[src/rtl/xy_input_conditioner.sv]
// xy_input_conditioner
//   Cleans up two raw, asynchronous, bouncy switch inputs (x, y) and turns them
//   into a registered 2-bit input bus m = {x, y} for the downstream Mealy
//   controller. Each channel has a 2-flop synchronizer and then a
//   stability-count debouncer. One-cycle rise/fall/change strobes let the
//   controller step once for each accepted input change.
//
// Ports
//   clock     in   system clock, rising edge
//   reset     in   synchronous, active-high reset
//   x_raw     in   raw switch x (asynchronous, may bounce)
//   y_raw     in   raw switch y (asynchronous, may bounce)
//   m         out  [1:0] debounced level {x, y}
//   m_rise    out  [1:0] one-cycle pulse per bit on a debounced 0->1 flip
//   m_fall    out  [1:0] one-cycle pulse per bit on a debounced 1->0 flip
//   m_change  out  one-cycle pulse, OR of all m_rise/m_fall bits
//   stable    out  both debounce counters idle (no change pending)
module xy_input_conditioner #(
  parameter int DEBOUNCE_CNT = 4,
  parameter int CNT_W        = 4
) (
  input  logic       clock,
  input  logic       reset,
  input  logic       x_raw,
  input  logic       y_raw,
  output logic [1:0] m,
  output logic [1:0] m_rise,
  output logic [1:0] m_fall,
  output logic       m_change,
  output logic       stable
);

  localparam logic [CNT_W-1:0] CNT_LAST = CNT_W'(DEBOUNCE_CNT - 1);

  logic [1:0]            s1_q;
  logic [1:0]            s2_q;
  logic [1:0]            m_q;
  logic [1:0]            m_d;
  logic [1:0]            rise_q;
  logic [1:0]            fall_q;
  logic                  change_q;
  logic [1:0][CNT_W-1:0] cnt_q;
  logic [1:0][CNT_W-1:0] cnt_d;

  // Debounce: the counter runs only while the synchronized level disagrees
  // with the accepted level. Any agreement (a bounce back) clears it, so a
  // flip needs DEBOUNCE_CNT consecutive mismatching samples. The counter is
  // cleared on the flip itself, so it never wraps.
  always_comb begin
    m_d   = m_q;
    cnt_d = '0;
    for (int i = 0; i < 2; i++) begin
      if (s2_q[i] == m_q[i]) begin
        cnt_d[i] = '0;
      end else if (cnt_q[i] == CNT_LAST) begin
        m_d[i]   = s2_q[i];
        cnt_d[i] = '0;
      end else begin
        cnt_d[i] = cnt_q[i] + CNT_W'(1);
      end
    end
  end

  always_ff @(posedge clock) begin
    if (reset) begin
      s1_q     <= '0;
      s2_q     <= '0;
      cnt_q    <= '0;
      m_q      <= '0;
      rise_q   <= '0;
      fall_q   <= '0;
      change_q <= 1'b0;
    end else begin
      s1_q     <= {x_raw, y_raw};
      s2_q     <= s1_q;
      cnt_q    <= cnt_d;
      m_q      <= m_d;
      // Strobes are registered from the same next-state as m, so they are
      // high in exactly the cycle in which the new level first appears.
      rise_q   <= m_d & ~m_q;
      fall_q   <= ~m_d & m_q;
      change_q <= |(m_d ^ m_q);
    end
  end

  assign m        = m_q;
  assign m_rise   = rise_q;
  assign m_fall   = fall_q;
  assign m_change = change_q;
  assign stable   = (cnt_q[1] == '0) && (cnt_q[0] == '0);

endmodule

[config.mk]
export PLATFORM = asap7
export DESIGN_NAME = xy_input_conditioner
export DESIGN_NICKNAME = d
export VERILOG_FILES = /design/src/rtl/xy_input_conditioner.sv
export SDC_FILE = /design/constraint.sdc
export NUM_CORES = 1
export LEC_CHECK = 0
export ABC_AREA = 0
export ABC_CLOCK_PERIOD_IN_PS = 170
export BUFFER_PORTS_ARGS = -buffer_cell BUFx2_ASAP7_75t_R
export CORE_MARGIN = 2
export CORE_UTILIZATION = 54
export CORNER = BC
export DETAILED_ROUTE_END_ITERATION = 8
export PLACE_DENSITY = 0.85
export SETUP_SLACK_MARGIN = 40.0
export SYNTH_ARGS = -nofsm -noshare
export SYNTH_HDL_FRONTEND = slang
export SYNTH_SLANG_ARGS = --single-unit
[constraint.sdc]
# times in ps, capacitances in fF
create_clock -name clock -period 170 [get_ports clock]
set_clock_uncertainty 20 [all_clocks]
set_input_delay 25.5 -clock clock [delete_from_list [all_inputs] [get_ports clock]]
set_output_delay 25.5 -clock clock [all_outputs]
set_load 1 [all_outputs]
[asap7_excerpts/config.mk]
# Excerpt of asap7/config.mk
# The design's config.mk overrides what is set with ?=.
export DONT_USE_CELLS          = *x1p*_ASAP7* *xp*_ASAP7*
export DONT_USE_CELLS          += SDF* ICG*
export MIN_ROUTING_LAYER       ?= M2
export MIN_CLK_ROUTING_LAYER   ?= M4
export MAX_ROUTING_LAYER       ?= M7
[asap7_excerpts/tech.lef]
# Excerpt of asap7/lef/asap7_tech_1x_201209.lef
LAYER M1
  TYPE ROUTING ;
  DIRECTION VERTICAL ;
  PITCH 0.036 ;
  WIDTH 0.018 ;
END M1
LAYER M2
  TYPE ROUTING ;
  DIRECTION HORIZONTAL ;
  WIDTH 0.018 ;
  PITCH 0.045 0.036 ;
END M2
LAYER M3
  TYPE ROUTING ;
  DIRECTION VERTICAL ;
  PITCH 0.036 ;
  WIDTH 0.018 ;
END M3
LAYER M4
  TYPE ROUTING ;
  DIRECTION HORIZONTAL ;
  PITCH 0.048 ;
  WIDTH 0.024 ;
END M4
LAYER M5
  TYPE ROUTING ;
  DIRECTION VERTICAL ;
  PITCH 0.048 ;
  WIDTH 0.024 ;
END M5
LAYER M6
  TYPE ROUTING ;
  DIRECTION HORIZONTAL ;
  PITCH 0.064 ;
  WIDTH 0.032 ;
END M6
LAYER M7
  TYPE ROUTING ;
  DIRECTION VERTICAL ;
  PITCH 0.064 ;
  WIDTH 0.032 ;
  TYPE ROUTING ;
  DIRECTION VERTICAL ;
END M7
# Excerpt of asap7/lef/asap7sc7p5t_28_R_1x_220121a.lef
SITE asap7sc7p5t
  CLASS CORE ;
  SIZE 0.054 BY 0.270 ;
END asap7sc7p5t
[asap7_excerpts/setRC.tcl]
# Excerpt of asap7/setRC.tcl
# Resistance in kohm and capacitance in fF, per um of wire. Final timing uses extracted values instead.
set_layer_rc -layer M2 -resistance 4.62311E-02 -capacitance 1.84542E-01
set_layer_rc -layer M3 -resistance 3.63251E-02 -capacitance 1.53955E-01
set_layer_rc -layer M4 -resistance 2.03083E-02 -capacitance 1.89434E-01
set_layer_rc -layer M5 -resistance 1.93005E-02 -capacitance 1.71593E-01
set_layer_rc -layer M6 -resistance 1.18619E-02 -capacitance 1.76146E-01
set_layer_rc -layer M7 -resistance 1.25311E-02 -capacitance 1.47030E-01
set_wire_rc -signal -resistance 3.23151E-02 -capacitance 1.73323E-01
set_wire_rc -clock -resistance 5.13971E-02 -capacitance 1.44549E-01
[asap7_excerpts/cells.lib]
/* Excerpt of the cell library that the flow read, with its values unchanged. Cells: for some kinds
   of gate, the type with the most total area after synthesis of run 1. It also covers part of the
   worst setup path after synthesis of run 1. Some of that path's arcs have their delay table, with
   only the index points near the path's slews and loads. Further tables are examples, with their
   first few index points only. Units and nominal conditions, the same in each file, are given once.
   Everything else is left out. */
/* asap7/lib/NLDM/asap7sc7p5t_INVBUF_RVT_FF_nldm_220122.lib.gz */
library (asap7sc7p5t_INVBUF_RVT_FF_nldm_211120) {
  delay_model : table_lookup;
  capacitive_load_unit (1,ff);
  leakage_power_unit : "1pW";
  time_unit : "1ps";
  voltage_unit : "1V";
  nom_temperature : 0;
  nom_voltage : 0.77;
  operating_conditions (PVT_0P77V_0C) {
    process : 1;
    temperature : 0;
    voltage : 0.77;
  }
  cell (INVx1_ASAP7_75t_R) {
    area : 0.04374;
    leakage_power () {
      value : 32.6162;
    }
    pin (Y) {
      direction : output;
      function : "!A";
    }
    pin (A) {
      direction : input;
      capacitance : 0.683716;
    }
  }
}
/* asap7/lib/NLDM/asap7sc7p5t_SIMPLE_RVT_FF_nldm_211120.lib.gz */
library (asap7sc7p5t_SIMPLE_RVT_FF_nldm_250407) {
  lu_table_template (delay_template_7x7) {
    variable_1 : input_net_transition;
    variable_2 : total_output_net_capacitance;
  }
  cell (AND2x2_ASAP7_75t_R) {
    area : 0.08748;
    cell_leakage_power : 91.3895;
    leakage_power () {
      value : 91.3895;
    }
    pin (Y) {
      direction : output;
      function : "(A * B)";
    }
    pin (A) {
      direction : input;
      capacitance : 0.565527;
    }
    pin (B) {
      direction : input;
      capacitance : 0.577011;
    }
  }
  cell (AND5x1_ASAP7_75t_R) {
    area : 0.11664;
    pin (Y) {
      direction : output;
      function : "(A * B * C * D * E)";
      timing () {
        related_pin : "E";
        timing_sense : positive_unate;
        timing_type : combinational;
        cell_rise (delay_template_7x7) {
          index_1 ("10, 20");
          index_2 ("5.76, 11.52");
          values ( \
            "43.8972, 59.8088", \
            "44.9093, 60.8201" \
          );
        }
      }
    }
    pin (A) {
      direction : input;
      capacitance : 0.565781;
    }
    pin (B) {
      direction : input;
      capacitance : 0.521039;
    }
    pin (C) {
      direction : input;
      capacitance : 0.519626;
    }
    pin (D) {
      direction : input;
      capacitance : 0.519304;
    }
    pin (E) {
      direction : input;
      capacitance : 0.560405;
    }
  }
  cell (NAND2x1_ASAP7_75t_R) {
    area : 0.08748;
    pin (Y) {
      direction : output;
      function : "(!A) + (!B)";
      timing () {
        related_pin : "B";
        timing_sense : negative_unate;
        timing_type : combinational;
        cell_fall (delay_template_7x7) {
          index_1 ("20, 40");
          index_2 ("1.44, 2.88, 5.76");
          values ( \
            "9.95867, 13.8238, 19.9753", \
            "12.2779, 17.3905, 25.3686" \
          );
        }
      }
    }
    pin (A) {
      direction : input;
      capacitance : 1.07898;
    }
    pin (B) {
      direction : input;
      capacitance : 1.08055;
    }
  }
  cell (NOR2x1_ASAP7_75t_R) {
    area : 0.08748;
    cell_leakage_power : 45.8729;
    leakage_power () {
      value : 45.8729;
    }
    pin (Y) {
      direction : output;
      function : "(!A * !B)";
      timing () {
        related_pin : "B";
        timing_sense : negative_unate;
        timing_type : combinational;
        cell_rise (delay_template_7x7) {
          index_1 ("20, 40, 80");
          index_2 ("0.72, 1.44, 2.88");
          values ( \
            "9.11875, 11.9025, 16.3684", \
            "11.4874, 15.1058, 20.9371", \
            "14.5919, 19.3293, 27.0275" \
          );
        }
      }
    }
    pin (A) {
      direction : input;
      capacitance : 1.08944;
    }
    pin (B) {
      direction : input;
      capacitance : 1.10419;
    }
  }
  cell (XOR2x2_ASAP7_75t_R) {
    area : 0.16038;
    cell_leakage_power : 157.72;
    leakage_power () {
      value : 157.72;
    }
    pin (Y) {
      direction : output;
      function : "(A * !B) + (!A * B)";
    }
    pin (A) {
      direction : input;
      capacitance : 0.995826;
    }
    pin (B) {
      direction : input;
      capacitance : 1.08174;
    }
  }
}
/* asap7/lib/NLDM/asap7sc7p5t_SEQ_RVT_FF_nldm_220123.lib */
library (asap7sc7p5t_SEQ_RVT_FF_nldm_220123) {
  lu_table_template (delay_template_7x7) {
    variable_1 : input_net_transition;
    variable_2 : total_output_net_capacitance;
  }
  power_lut_template (passive_power_template_7x1) {
    variable_1 : input_transition_time;
  }
  cell (DFFHQNx1_ASAP7_75t_R) {
    area : 0.2916;
    leakage_power () {
      value : 150.698;
    }
    pin (QN) {
      direction : output;
      function : "IQN";
      timing () {
        related_pin : "CLK";
        timing_sense : non_unate;
        timing_type : rising_edge;
        cell_rise (delay_template_7x7) {
          index_1 ("5, 10, 20");
          index_2 ("1.44, 2.88, 5.76");
          values ( \
            "37.0862, 42.5329, 51.6495", \
            "38.6193, 44.0722, 53.2093", \
            "41.225, 46.6707, 55.7888" \
          );
        }
      }
    }
    pin (CLK) {
      direction : input;
      capacitance : 0.52201;
      internal_power () {
        when : "(!D * !QN)";
        fall_power (passive_power_template_7x1) {
          index_1 ("5, 10, 20");
          values ( \
            "0.729938, 0.724046, 0.718802" \
          );
        }
      }
    }
    pin (D) {
      direction : input;
      capacitance : 0.62135;
    }
    ff (IQN,IQNN) {
      clocked_on : "CLK";
      next_state : "!D";
    }
  }
}
Use of the excerpt's cells after synthesis of run 1
- instances and area (cell type ; number ; area of all instances (um^2)):
    DFFHQNx1 ; 19 ; 5.540
    AND2x2 ; 8 ; 0.700
    NOR2x1 ; 8 ; 0.700
    XOR2x2 ; 4 ; 0.642
    INVx1 ; 10 ; 0.437
    NAND2x1 ; 3 ; 0.262
    AND5x1 ; 1 ; 0.117
    types not in the excerpt (10) ; 21 ; 2.391
    total ; 74 ; 10.789

Slew, load and delay along the worst setup path after synthesis of run 1
Ideal clock, no wire load.
- path kind: flip-flop to output port
- clock arrival at the launching flip-flop: 0.0 ps
- arcs (cell type ; arc ; edge in and out ; input transition (ps) ; load (fF) ; cell delay (ps) ; arrival at the output (ps)):
    DFFHQNx1 ; CLK->QN ; rise->rise ; 0.0 ; 3.41 ; 42.7 ; 42.7
    NAND2x1 ; B->Y ; rise->fall ; 28.9 ; 4.02 ; 18.2 ; 60.8
    NOR2x1 ; B->Y ; fall->rise ; 25.0 ; 0.56 ; 9.0 ; 69.9
    AND5x1 ; E->Y ; rise->rise ; 11.8 ; 1.00 ; 30.9 ; 100.8
- arrival time: 100.8 ps
- required time: 124.5 ps
- path slack: 23.7 ps

==> reports/results.ini, run 1 <==
[detailed_routing]
vias_per_cell=5.07
dr.pass1.iters=2
drt-total-wl_um=183
ant_nets=0
post_drt_wl_per_cell_um=1.33
vias=699
drt_iter0_markers=1
drc_errors=0

[synthesis]
synth_top_area_share_pct=51.4
synth.distinct_cells=17
synthTopCellsByArea=DFFHQNx1 (51%), AND2x2 (6.5%), NOR2x1 (6.5%)
synth_ff_type=DFFHQNx1
synth_largest_area_cell=DFFHQNx1
yosysWarnings=1
async_reset_ff_share_pct=0
synth_common_cells=DFFHQNx1 (19), INVx1 (10), AND2x2 (8), NOR2x1 (8)
seq_area_frac_synth_pct=51.4
syn_area_um2=10.8
syn_area_per_cell_um2=0.146
synth_seq_cells=19
synthMostInstantiatedCell=DFFHQNx1
syn_nets=78
synthCells=74

[setup_path]
crit_type=reg -> out
critPathCapture=stable
required_ps=125
cp-start-kind=flop
endpoint_kind=output port
reg2reg_depth=6
r2r_setup_slack_ps=7
timing.rr.end=m[1]
critPathLaunch=cnt_q[6]
arrival_ps=144
r2r-start=cnt_q[6]
cp_max_fo=2

[cts]
cts.sinks=19
tritoncts=built
cts_root_buffer=BUFx2
cts_made_buffers=3
clkTransAtPathRegs_ps=23
htree_levels=1
clk_latency_ps=34
clk_path_buf_depth=2

[cells_and_area]
multi_input_area_um2=4.96
n_antenna_cell=0
num-nets-final=113
final_util_pct=83.7
regArea_um2=5.55
syn2layout_area_growth_pct=37.4
drive_gt1_share_pct=56.5
fillers=77

[global_routing]
overflow=0
grt_max_degree=11
grt_use_total_pct=3.44
grt_pass1_vias=704
grt_pass1_wl_um=302

[worst_hold_path]
min-delay-path-class=in -> reg

[power_and_ir_drop]
seqPwrFrac_pct=63.9
switching_power_uw=58.1
p_int_uw=209
power.share.clock_pct=30.3
pwr-share-comb_pct=5.8
leakage_uw=0.0107
ir_drop_uv=4710
power_uw=267
swShare_pct=21.7
powerDensity_nw_per_um2=18000

[timing]
period_needed_ps=189
fmax_mhz=5280
whs_ps=5.79
tightest_slew_ps=36.4
drv_slew=0
finalWorstSetupSlack_ps=-19.4
finalHoldViolCount=0
fin_crit_sh_pct=111
rsz0062_at_grt=true
setup_tns_ps=-19.4
slew_headroom_pct=88.6
setup_viol=1

[placed_design]
dp_slack_ps=13.1
place.detailed.hpwl_um=124
io_buffers=11
gp_congestion=0.504

[flow_run]
cap_violations=0

[die]
die_width_um=8.47
ioPinCount=12
dieArea_um2=71.7
core_area_um2=17.7
initial_core_util_pct=60.9
rows=15
die_h_um=8.47

[outcome]
status=finished, violations left
violations=setup timing

[power by group through the flow]
stage	logic (uW)	registers [uW]	clock network [uW]
after floorplan	8.39	178	0
after global placement	10.3	178	0
after detailed placement	10.4	178	0
after CTS	15.6	171	83.0
after global routing	16.3	171	87.7
final	15.6	171	81.0
[how the worst min path moves through the flow]
stage	slack (ps)	start	depth (start not counted)	endpoint
floorplan	8	y_raw	1	s1_q[0]
global route	4	x_raw	4	s1_q[1]
finish	6	x_raw	4	s1_q[1]
CTS	5	x_raw	4	s1_q[1]
detailed placement	14	s1_q[1]	1	s2_q[1]
global placement	13	s1_q[1]	1	s2_q[1]
[stage by stage]
| stage | cell area (um^2) | cells |
|---|---|---|
| finish | 14.8 | 138 |
| CTS | 14.6 | 136 |
| detailed placement | 12.6 | 116 |
| floorplan | 10.8 | 74 |
| global route | 14.8 | 138 |
| global placement | 12.6 | 116 |
[state kept, by name, indices dropped and copies added (netlist names)]
name and count:
cnt_q 8, m 2, m_fall 2, m_rise 2, s1_q 2, s2_q 2
m_change 1
[final cells by class]
cell class              instances  area share [%]
flip-flops and latches         19            37.5
multi-input cells              44            33.4
repair buffers                 31            18.2
well taps                      30            5.90
inverters                      10            3.05
clock buffers                   4            1.97
[layout by cell type (no fill, tap or decap)]
| cell | n |
|---|---|
| AND2x2 | 8 |
| AND3x1 | 2 |
| AND4x1 | 4 |
| AND5x1 | 1 |
| AO21x1 | 2 |
| BUFx2 | 13 |
| BUFx3 | 20 |
| BUFx6f | 2 |
| DFFHQNx1 | 18 |
| DFFHQNx2 | 1 |
| INVx1 | 9 |
| INVx2 | 1 |
| NAND2x1 | 3 |
| NAND2x2 | 1 |
| NOR2x1 | 4 |
| NOR2x2 | 4 |
| OA211x2 | 2 |
| OA33x2 | 1 |
| OR2x6 | 2 |
| OR3x1 | 4 |
| XNOR2x2 | 2 |
| XOR2x2 | 4 |
[routing by layer]
metal  track usage, %  routed length [um]
M3               7.08                  88
M5               1.20                   5
M4               2.30                  19
M6                  0                   0
M2               6.20                  69
M7                  0                   0
[worst max-delay path, stage by stage (launching register included)]
cell and delay (ps):
DFFHQNx2 49, NAND2x2 9, NOR2x1 8, AND5x1 30, BUFx3 14
[what timing repair did]
item                       in CTS  in global routing
setup buffers                  10                  2
pin swaps                      12                  3
hold endpoints to repair        5                  0
setup endpoints to repair      23                 23
resized for setup              15                  2
hold buffers                    6                  0
[kinds of logic (layout without fill, tap and decap cells)]
kind of cell | Yosys count | in the layout | share of synthesized area (%)
xor+xnor | 6 | 6 | 8.92
compound gates | 5 | 5 | 5.14
buf+inv | 11 | 45 | 4.86
simple gates | 33 | 33 | 29.7
flops | 19 | 19 | 51.4
Power figures use the tool's default switching activity.
==> run 2: changes to the inputs <==
--- a/config.mk
+++ b/config.mk
@@ -12,7 +12,7 @@
 export CORE_UTILIZATION = 54
 export CORNER = BC
 export DETAILED_ROUTE_END_ITERATION = 8
-export PLACE_DENSITY = 0.85
+export PLACE_DENSITY_LB_ADDON = 0.25
 export SETUP_SLACK_MARGIN = 40.0
 export SYNTH_ARGS = -nofsm -noshare
 export SYNTH_HDL_FRONTEND = slang
==> reports/results.ini, run 2 (synthesized netlist as in run 1, its figures left out) <==
[outcome]
status=finished, violations left
violations=setup timing

[timing]
period_needed_ps=188  ; -1.11 ps
whs_ps=6.04  ; +0.254 ps
setup_viol=1  ; unchanged
fmax_mhz=5310  ; +0.59%
finalHoldViolCount=0  ; unchanged
setup_tns_ps=-18.3  ; +1.11 ps
finalWorstSetupSlack_ps=-18.3  ; +1.11 ps
rsz0062_at_grt=true
tightest_slew_ps=38.2  ; +1.81 ps
drv_slew=0  ; unchanged
fin_crit_sh_pct=111  ; -0.65 points
slew_headroom_pct=88.1  ; -0.57 points

[die]
initial_core_util_pct=60.9  ; unchanged
dieArea_um2=71.7  ; unchanged
core_area_um2=17.7  ; unchanged
rows=15  ; unchanged
die_h_um=8.47  ; unchanged
die_width_um=8.47  ; unchanged
ioPinCount=12  ; unchanged

[detailed_routing]
dr.pass1.iters=2  ; unchanged
drc_errors=0  ; unchanged
ant_nets=0  ; unchanged
vias_per_cell=5.18  ; +2.3%
vias=705  ; +0.86%
drt-total-wl_um=191  ; +4.4%
drt_iter0_markers=2  ; +1
post_drt_wl_per_cell_um=1.40  ; +5.9%

[cells_and_area]
syn2layout_area_growth_pct=35.4
fillers=67  ; -13%
largest_reg_flops=8  ; unchanged
regArea_um2=5.57  ; +0.26%
multi_input_area_um2=4.96  ; unchanged
largest-register=cnt_q
layout_commonest_cell=BUFx3
num-nets-final=111  ; -1.8%
n_antenna_cell=0  ; unchanged
layout_common_cells=BUFx3 (19), DFFHQNx1 (17), BUFx2 (13)
drive_gt1_share_pct=56.6  ; +0.12 points

[global_routing]
grt_max_degree=11  ; unchanged
grt_use_total_pct=3.53  ; +0.093 points
grt_pass1_wl_um=314  ; +4.0%
overflow=0  ; unchanged
grt_pass1_vias=721  ; +2.4%

[power_and_ir_drop]
powerDensity_nw_per_um2=18400  ; +1.8%
ir_drop_uv=5890  ; +25%
leakage_uw=0.0104  ; -3.0%

[placed_design]
dp_slack_ps=14.7  ; +1.58 ps
place.detailed.hpwl_um=128  ; +3.2%
gp_congestion=0.507  ; +0.66%
io_buffers=11  ; unchanged

[setup_path]
arrival_ps=143  ; about the same
endpoint_kind=output port
crit_type=reg -> out
cp_max_fo=4  ; +2
required_ps=125  ; about the same
cp-start-kind=flop

[cts]
cts_root_buffer=BUFx2
tritoncts=built
cts_made_buffers=3  ; unchanged
cts.sinks=19  ; unchanged
htree_levels=1  ; unchanged
clk_latency_ps=33  ; about the same
clkTransAtPathRegs_ps=23  ; about the same
clk_path_buf_depth=2  ; unchanged

[worst_hold_path]
min-delay-path-class=in -> reg

[flow_run]
cap_violations=0  ; unchanged

## run 2: cell types whose count changed in the layout (fill, tap and decap cells not counted), sizes merged
cell and change:
BUF -2
## run 2: cell type report
| cell class | count | share of cell area [%] |
|---|---|---|
| flip-flops and latches | 19 | 38.1 |
| multi-input cells | 44 | 33.9 |
| repair buffers | 29 | 16.9 |
| well taps | 30 | 5.99 |
| inverters | 10 | 3.09 |
| clock buffers | 4 | 2.00 |
## run 2: worst max-delay path: stages (launching register included)
cell      delay [ps]
DFFHQNx2          52
NAND2x2            9
NOR2x1             9
AND5x1            26
BUFx3             14
## run 2: metal layers
| layer | global-route usage [%] | vias up | wire [um] |
|---|---|---|---|
| M1 | - | 301 | - |
| M2 | 6.52 | 369 | 69 |
| M3 | 7.57 | 28 | 98 |
| M4 | 1.77 | 7 | 16 |
| M5 | 1.26 | 0 | 7 |
| M6 | 0 | 0 | 0 |
| M7 | 0 | - | 0 |
## run 2: what timing repair did
item                                   CTS  global route
resized for setup                       15             2
pin swaps                               12             5
endpoints found under the hold margin    5             0
hold buffers                             6             0
setup buffers                            8             2
setup endpoints to repair               23            23
## run 2: path summary, 6_finish.rpt
path | endpoint | slack [ps] | start | cells after the start
worst max-delay path | stable | -18 | cnt_q[6] | 4
worst min-delay path | s1_q[1] | 6 | x_raw | 4
worst max register to register | cnt_q[6] | 18 | cnt_q[6] | 5
worst min register to register | s2_q[0] | 14 | s1_q[0] | 1
## run 2: report_power, final
group | total, uW | switching, uW | leakage [uW] | internal [uW]
clock network | 81.6 | 50.1 | 0.000174 | 31.5
registers | 171 | 1.75 | 0.00321 | 169
logic | 15.8 | 6.93 | 0.00698 | 8.83
## run 2: per-stage QoR
step	utilization (%)	cell area [um^2]	cells	total power (uW)
after global placement	70.9	12.6	116	188
after global routing	82.5	14.6	136	274
final	82.5	14.6	136	268
after detailed placement	70.9	12.6	116	188
after CTS	81.3	14.4	134	269
after floorplan	-	10.8	74	186
==> run 3: changes to the inputs <==
--- a/config.mk
+++ b/config.mk
@@ -8,8 +8,10 @@
 export ABC_AREA = 0
 export ABC_CLOCK_PERIOD_IN_PS = 170
 export BUFFER_PORTS_ARGS = -buffer_cell BUFx2_ASAP7_75t_R
+export CELL_PAD_IN_SITES_DETAIL_PLACEMENT = 1
+export CELL_PAD_IN_SITES_GLOBAL_PLACEMENT = 2
 export CORE_MARGIN = 2
-export CORE_UTILIZATION = 54
+export CORE_UTILIZATION = 37
 export CORNER = BC
 export DETAILED_ROUTE_END_ITERATION = 8
 export PLACE_DENSITY_LB_ADDON = 0.25
==> reports/results.ini, run 3 (synthesized netlist as in run 1, its figures left out) <==
[detailed_routing]
drt-total-wl_um=187  ; -2.1%
drt_iter0_markers=15  ; +13
post_drt_wl_per_cell_um=1.27  ; -9.4%
dr.pass1.iters=2  ; unchanged
vias_per_cell=4.79  ; -7.6%
drc_errors=0  ; unchanged
vias=704  ; -0.14%
ant_nets=0  ; unchanged

[cts]
htree_levels=1  ; unchanged
cts_root_buffer=BUFx2
tritoncts=built
clk_latency_ps=33  ; about the same
clkTransAtPathRegs_ps=24  ; about the same
cts.sinks=19  ; unchanged
clk_path_buf_depth=2  ; unchanged
cts_made_buffers=3  ; unchanged

[global_routing]
grt_pass1_vias=749  ; +3.9%
grt_use_total_pct=2.90  ; -0.63 points
overflow=0  ; unchanged
grt_max_degree=11  ; unchanged
grt_pass1_wl_um=330  ; +5.1%

[timing]
setup_viol=1  ; unchanged
fin_crit_sh_pct=110  ; -1.2 points
rsz0062_at_grt=true
whs_ps=4.90  ; -1.14 ps
slew_headroom_pct=88.3  ; +0.26 points
period_needed_ps=186  ; -2.06 ps
finalHoldViolCount=0  ; unchanged
fmax_mhz=5370  ; +1.1%
tightest_slew_ps=37.4  ; -0.831 ps
finalWorstSetupSlack_ps=-16.2  ; +2.06 ps
drv_slew=0  ; unchanged

[setup_path]
crit_family=simple AND/OR/NAND/NOR gates
cp-start-kind=flop
endpoint_kind=output port
cp_max_fo=2  ; -2
arrival_ps=141  ; -2 ps
crit_buf_inv=1  ; unchanged
required_ps=125  ; about the same
slowest_delay_ps=45  ; -7 ps
crit_type=reg -> out
crit_chain=NAND2x1, NOR2x1, AND5x1, BUFx3
slowest_stage=DFFHQNx1

[power_and_ir_drop]
p_int_uw=210  ; +0.25%
power.share.clock_pct=30.8  ; +0.4 points
switching_power_uw=60.2  ; +2.5%
pwr-share-comb_pct=6.1  ; +0.2 points
seqPwrFrac_pct=63.1  ; -0.6 points
ir_drop_uv=6770  ; +15%
leakage_uw=0.0108  ; +3.8%
swShare_pct=22.3  ; +0.39 points
powerDensity_nw_per_um2=18000  ; -2.1%
power_uw=270  ; +0.75%

[placed_design]
gp_congestion=0.488  ; -3.6%
io_buffers=11  ; unchanged
place.detailed.hpwl_um=129  ; +1.3%
dp.cells=124  ; +6.9%

[cells_and_area]
stdcell_count=147  ; +8.1%
num-nets-final=114  ; +2.7%
largest-register=cnt_q
largest_reg_flops=8  ; unchanged
layout_common_cells=BUFx3 (23), DFFHQNx1 (18), BUFx2 (13)
final_util_pct=54.8  ; -28 points
syn2layout_area_growth_pct=39.3
drive_gt1_share_pct=56.9  ; +0.28 points
layout_commonest_cell=BUFx3
n_antenna_cell=0  ; unchanged

[die]
rows=19  ; +4
die_width_um=9.40  ; +11%
die_h_um=9.40  ; +11%
ioPinCount=12  ; unchanged
dieArea_um2=88.4  ; +23%
core_area_um2=27.4  ; +55%
initial_core_util_pct=39.3  ; -22 points

[outcome]
status=finished, violations left
violations=setup timing

[worst_hold_path]
min-delay-path-class=in -> reg

[flow_run]
cap_violations=0  ; unchanged

-- run 3: cell type report --
| cell class | instances | area (um^2) |
|---|---|---|
| inverter | 10 | 0.452 |
| tap | 38 | 1.11 |
| sequential | 19 | 5.55 |
| multi-input combinational | 44 | 4.96 |
| timing repair buffer | 32 | 2.67 |
| clock buffer | 4 | 0.292 |
| fill | 192 | 12.4 |
-- run 3: layer usage --
metal / part of all wire, % / vias to the layer above / track usage (%) / wire, um
M7: 0 / - / 0 / 0
M6: 0 / 0 / 0 / 0
M5: 3.2 / 0 / 1.35 / 6
M4: 7.0 / 7 / 1.79 / 13
M3: 48 / 18 / 5.51 / 89
M2: 42 / 372 / 5.59 / 78
M1: - / 307 / - / -
-- run 3: final timing paths --
check	start	endpoint	slack [ps]	cells past startpoint
worst max-delay path	cnt_q[3]	stable	-16	4
worst min-delay path	y_raw	s1_q[0]	5	4
worst max register to register	m[0]	m_change	14	4
worst min register to register	s1_q[1]	s2_q[1]	13	1
-- run 3: power groups by stage --
stage	logic, uW	registers, uW	clock network, uW
2_1_floorplan	8.39	178	0
3_3_place_gp	10.5	178	0
3_5_place_dp	10.5	178	0
4_1_cts	16.7	171	84.0
5_1_grt	17.3	171	89.3
6_report	16.6	171	83.1
-- run 3: through the flow --
step | TNS (ps) | area, um^2 | setup WS, ps
after floorplan | 0 | 10.8 | 25.5
after global placement | 0 | 12.8 | 15.4
after detailed placement | 0 | 12.8 | 15.2
after CTS | -14.1 | 15.0 | -14.1
after global routing | -21.0 | 15.0 | -21.0
final | -16.2 | 15.0 | -16.2
-- run 3: worst min-delay path, delay by kind of cell --
family / cells / cell delay, ps
buf+inv: 3 / 34
simple gates: 1 / 12
-- run 3: timing repair --
action	4_1_cts	5_1_grt
gates resized for setup	13	1
endpoints found under the setup margin	23	23
hold buffers	6	0
pin swaps	12	6
endpoints found under the hold margin	5	0
setup buffers	13	0
cloned	0	0
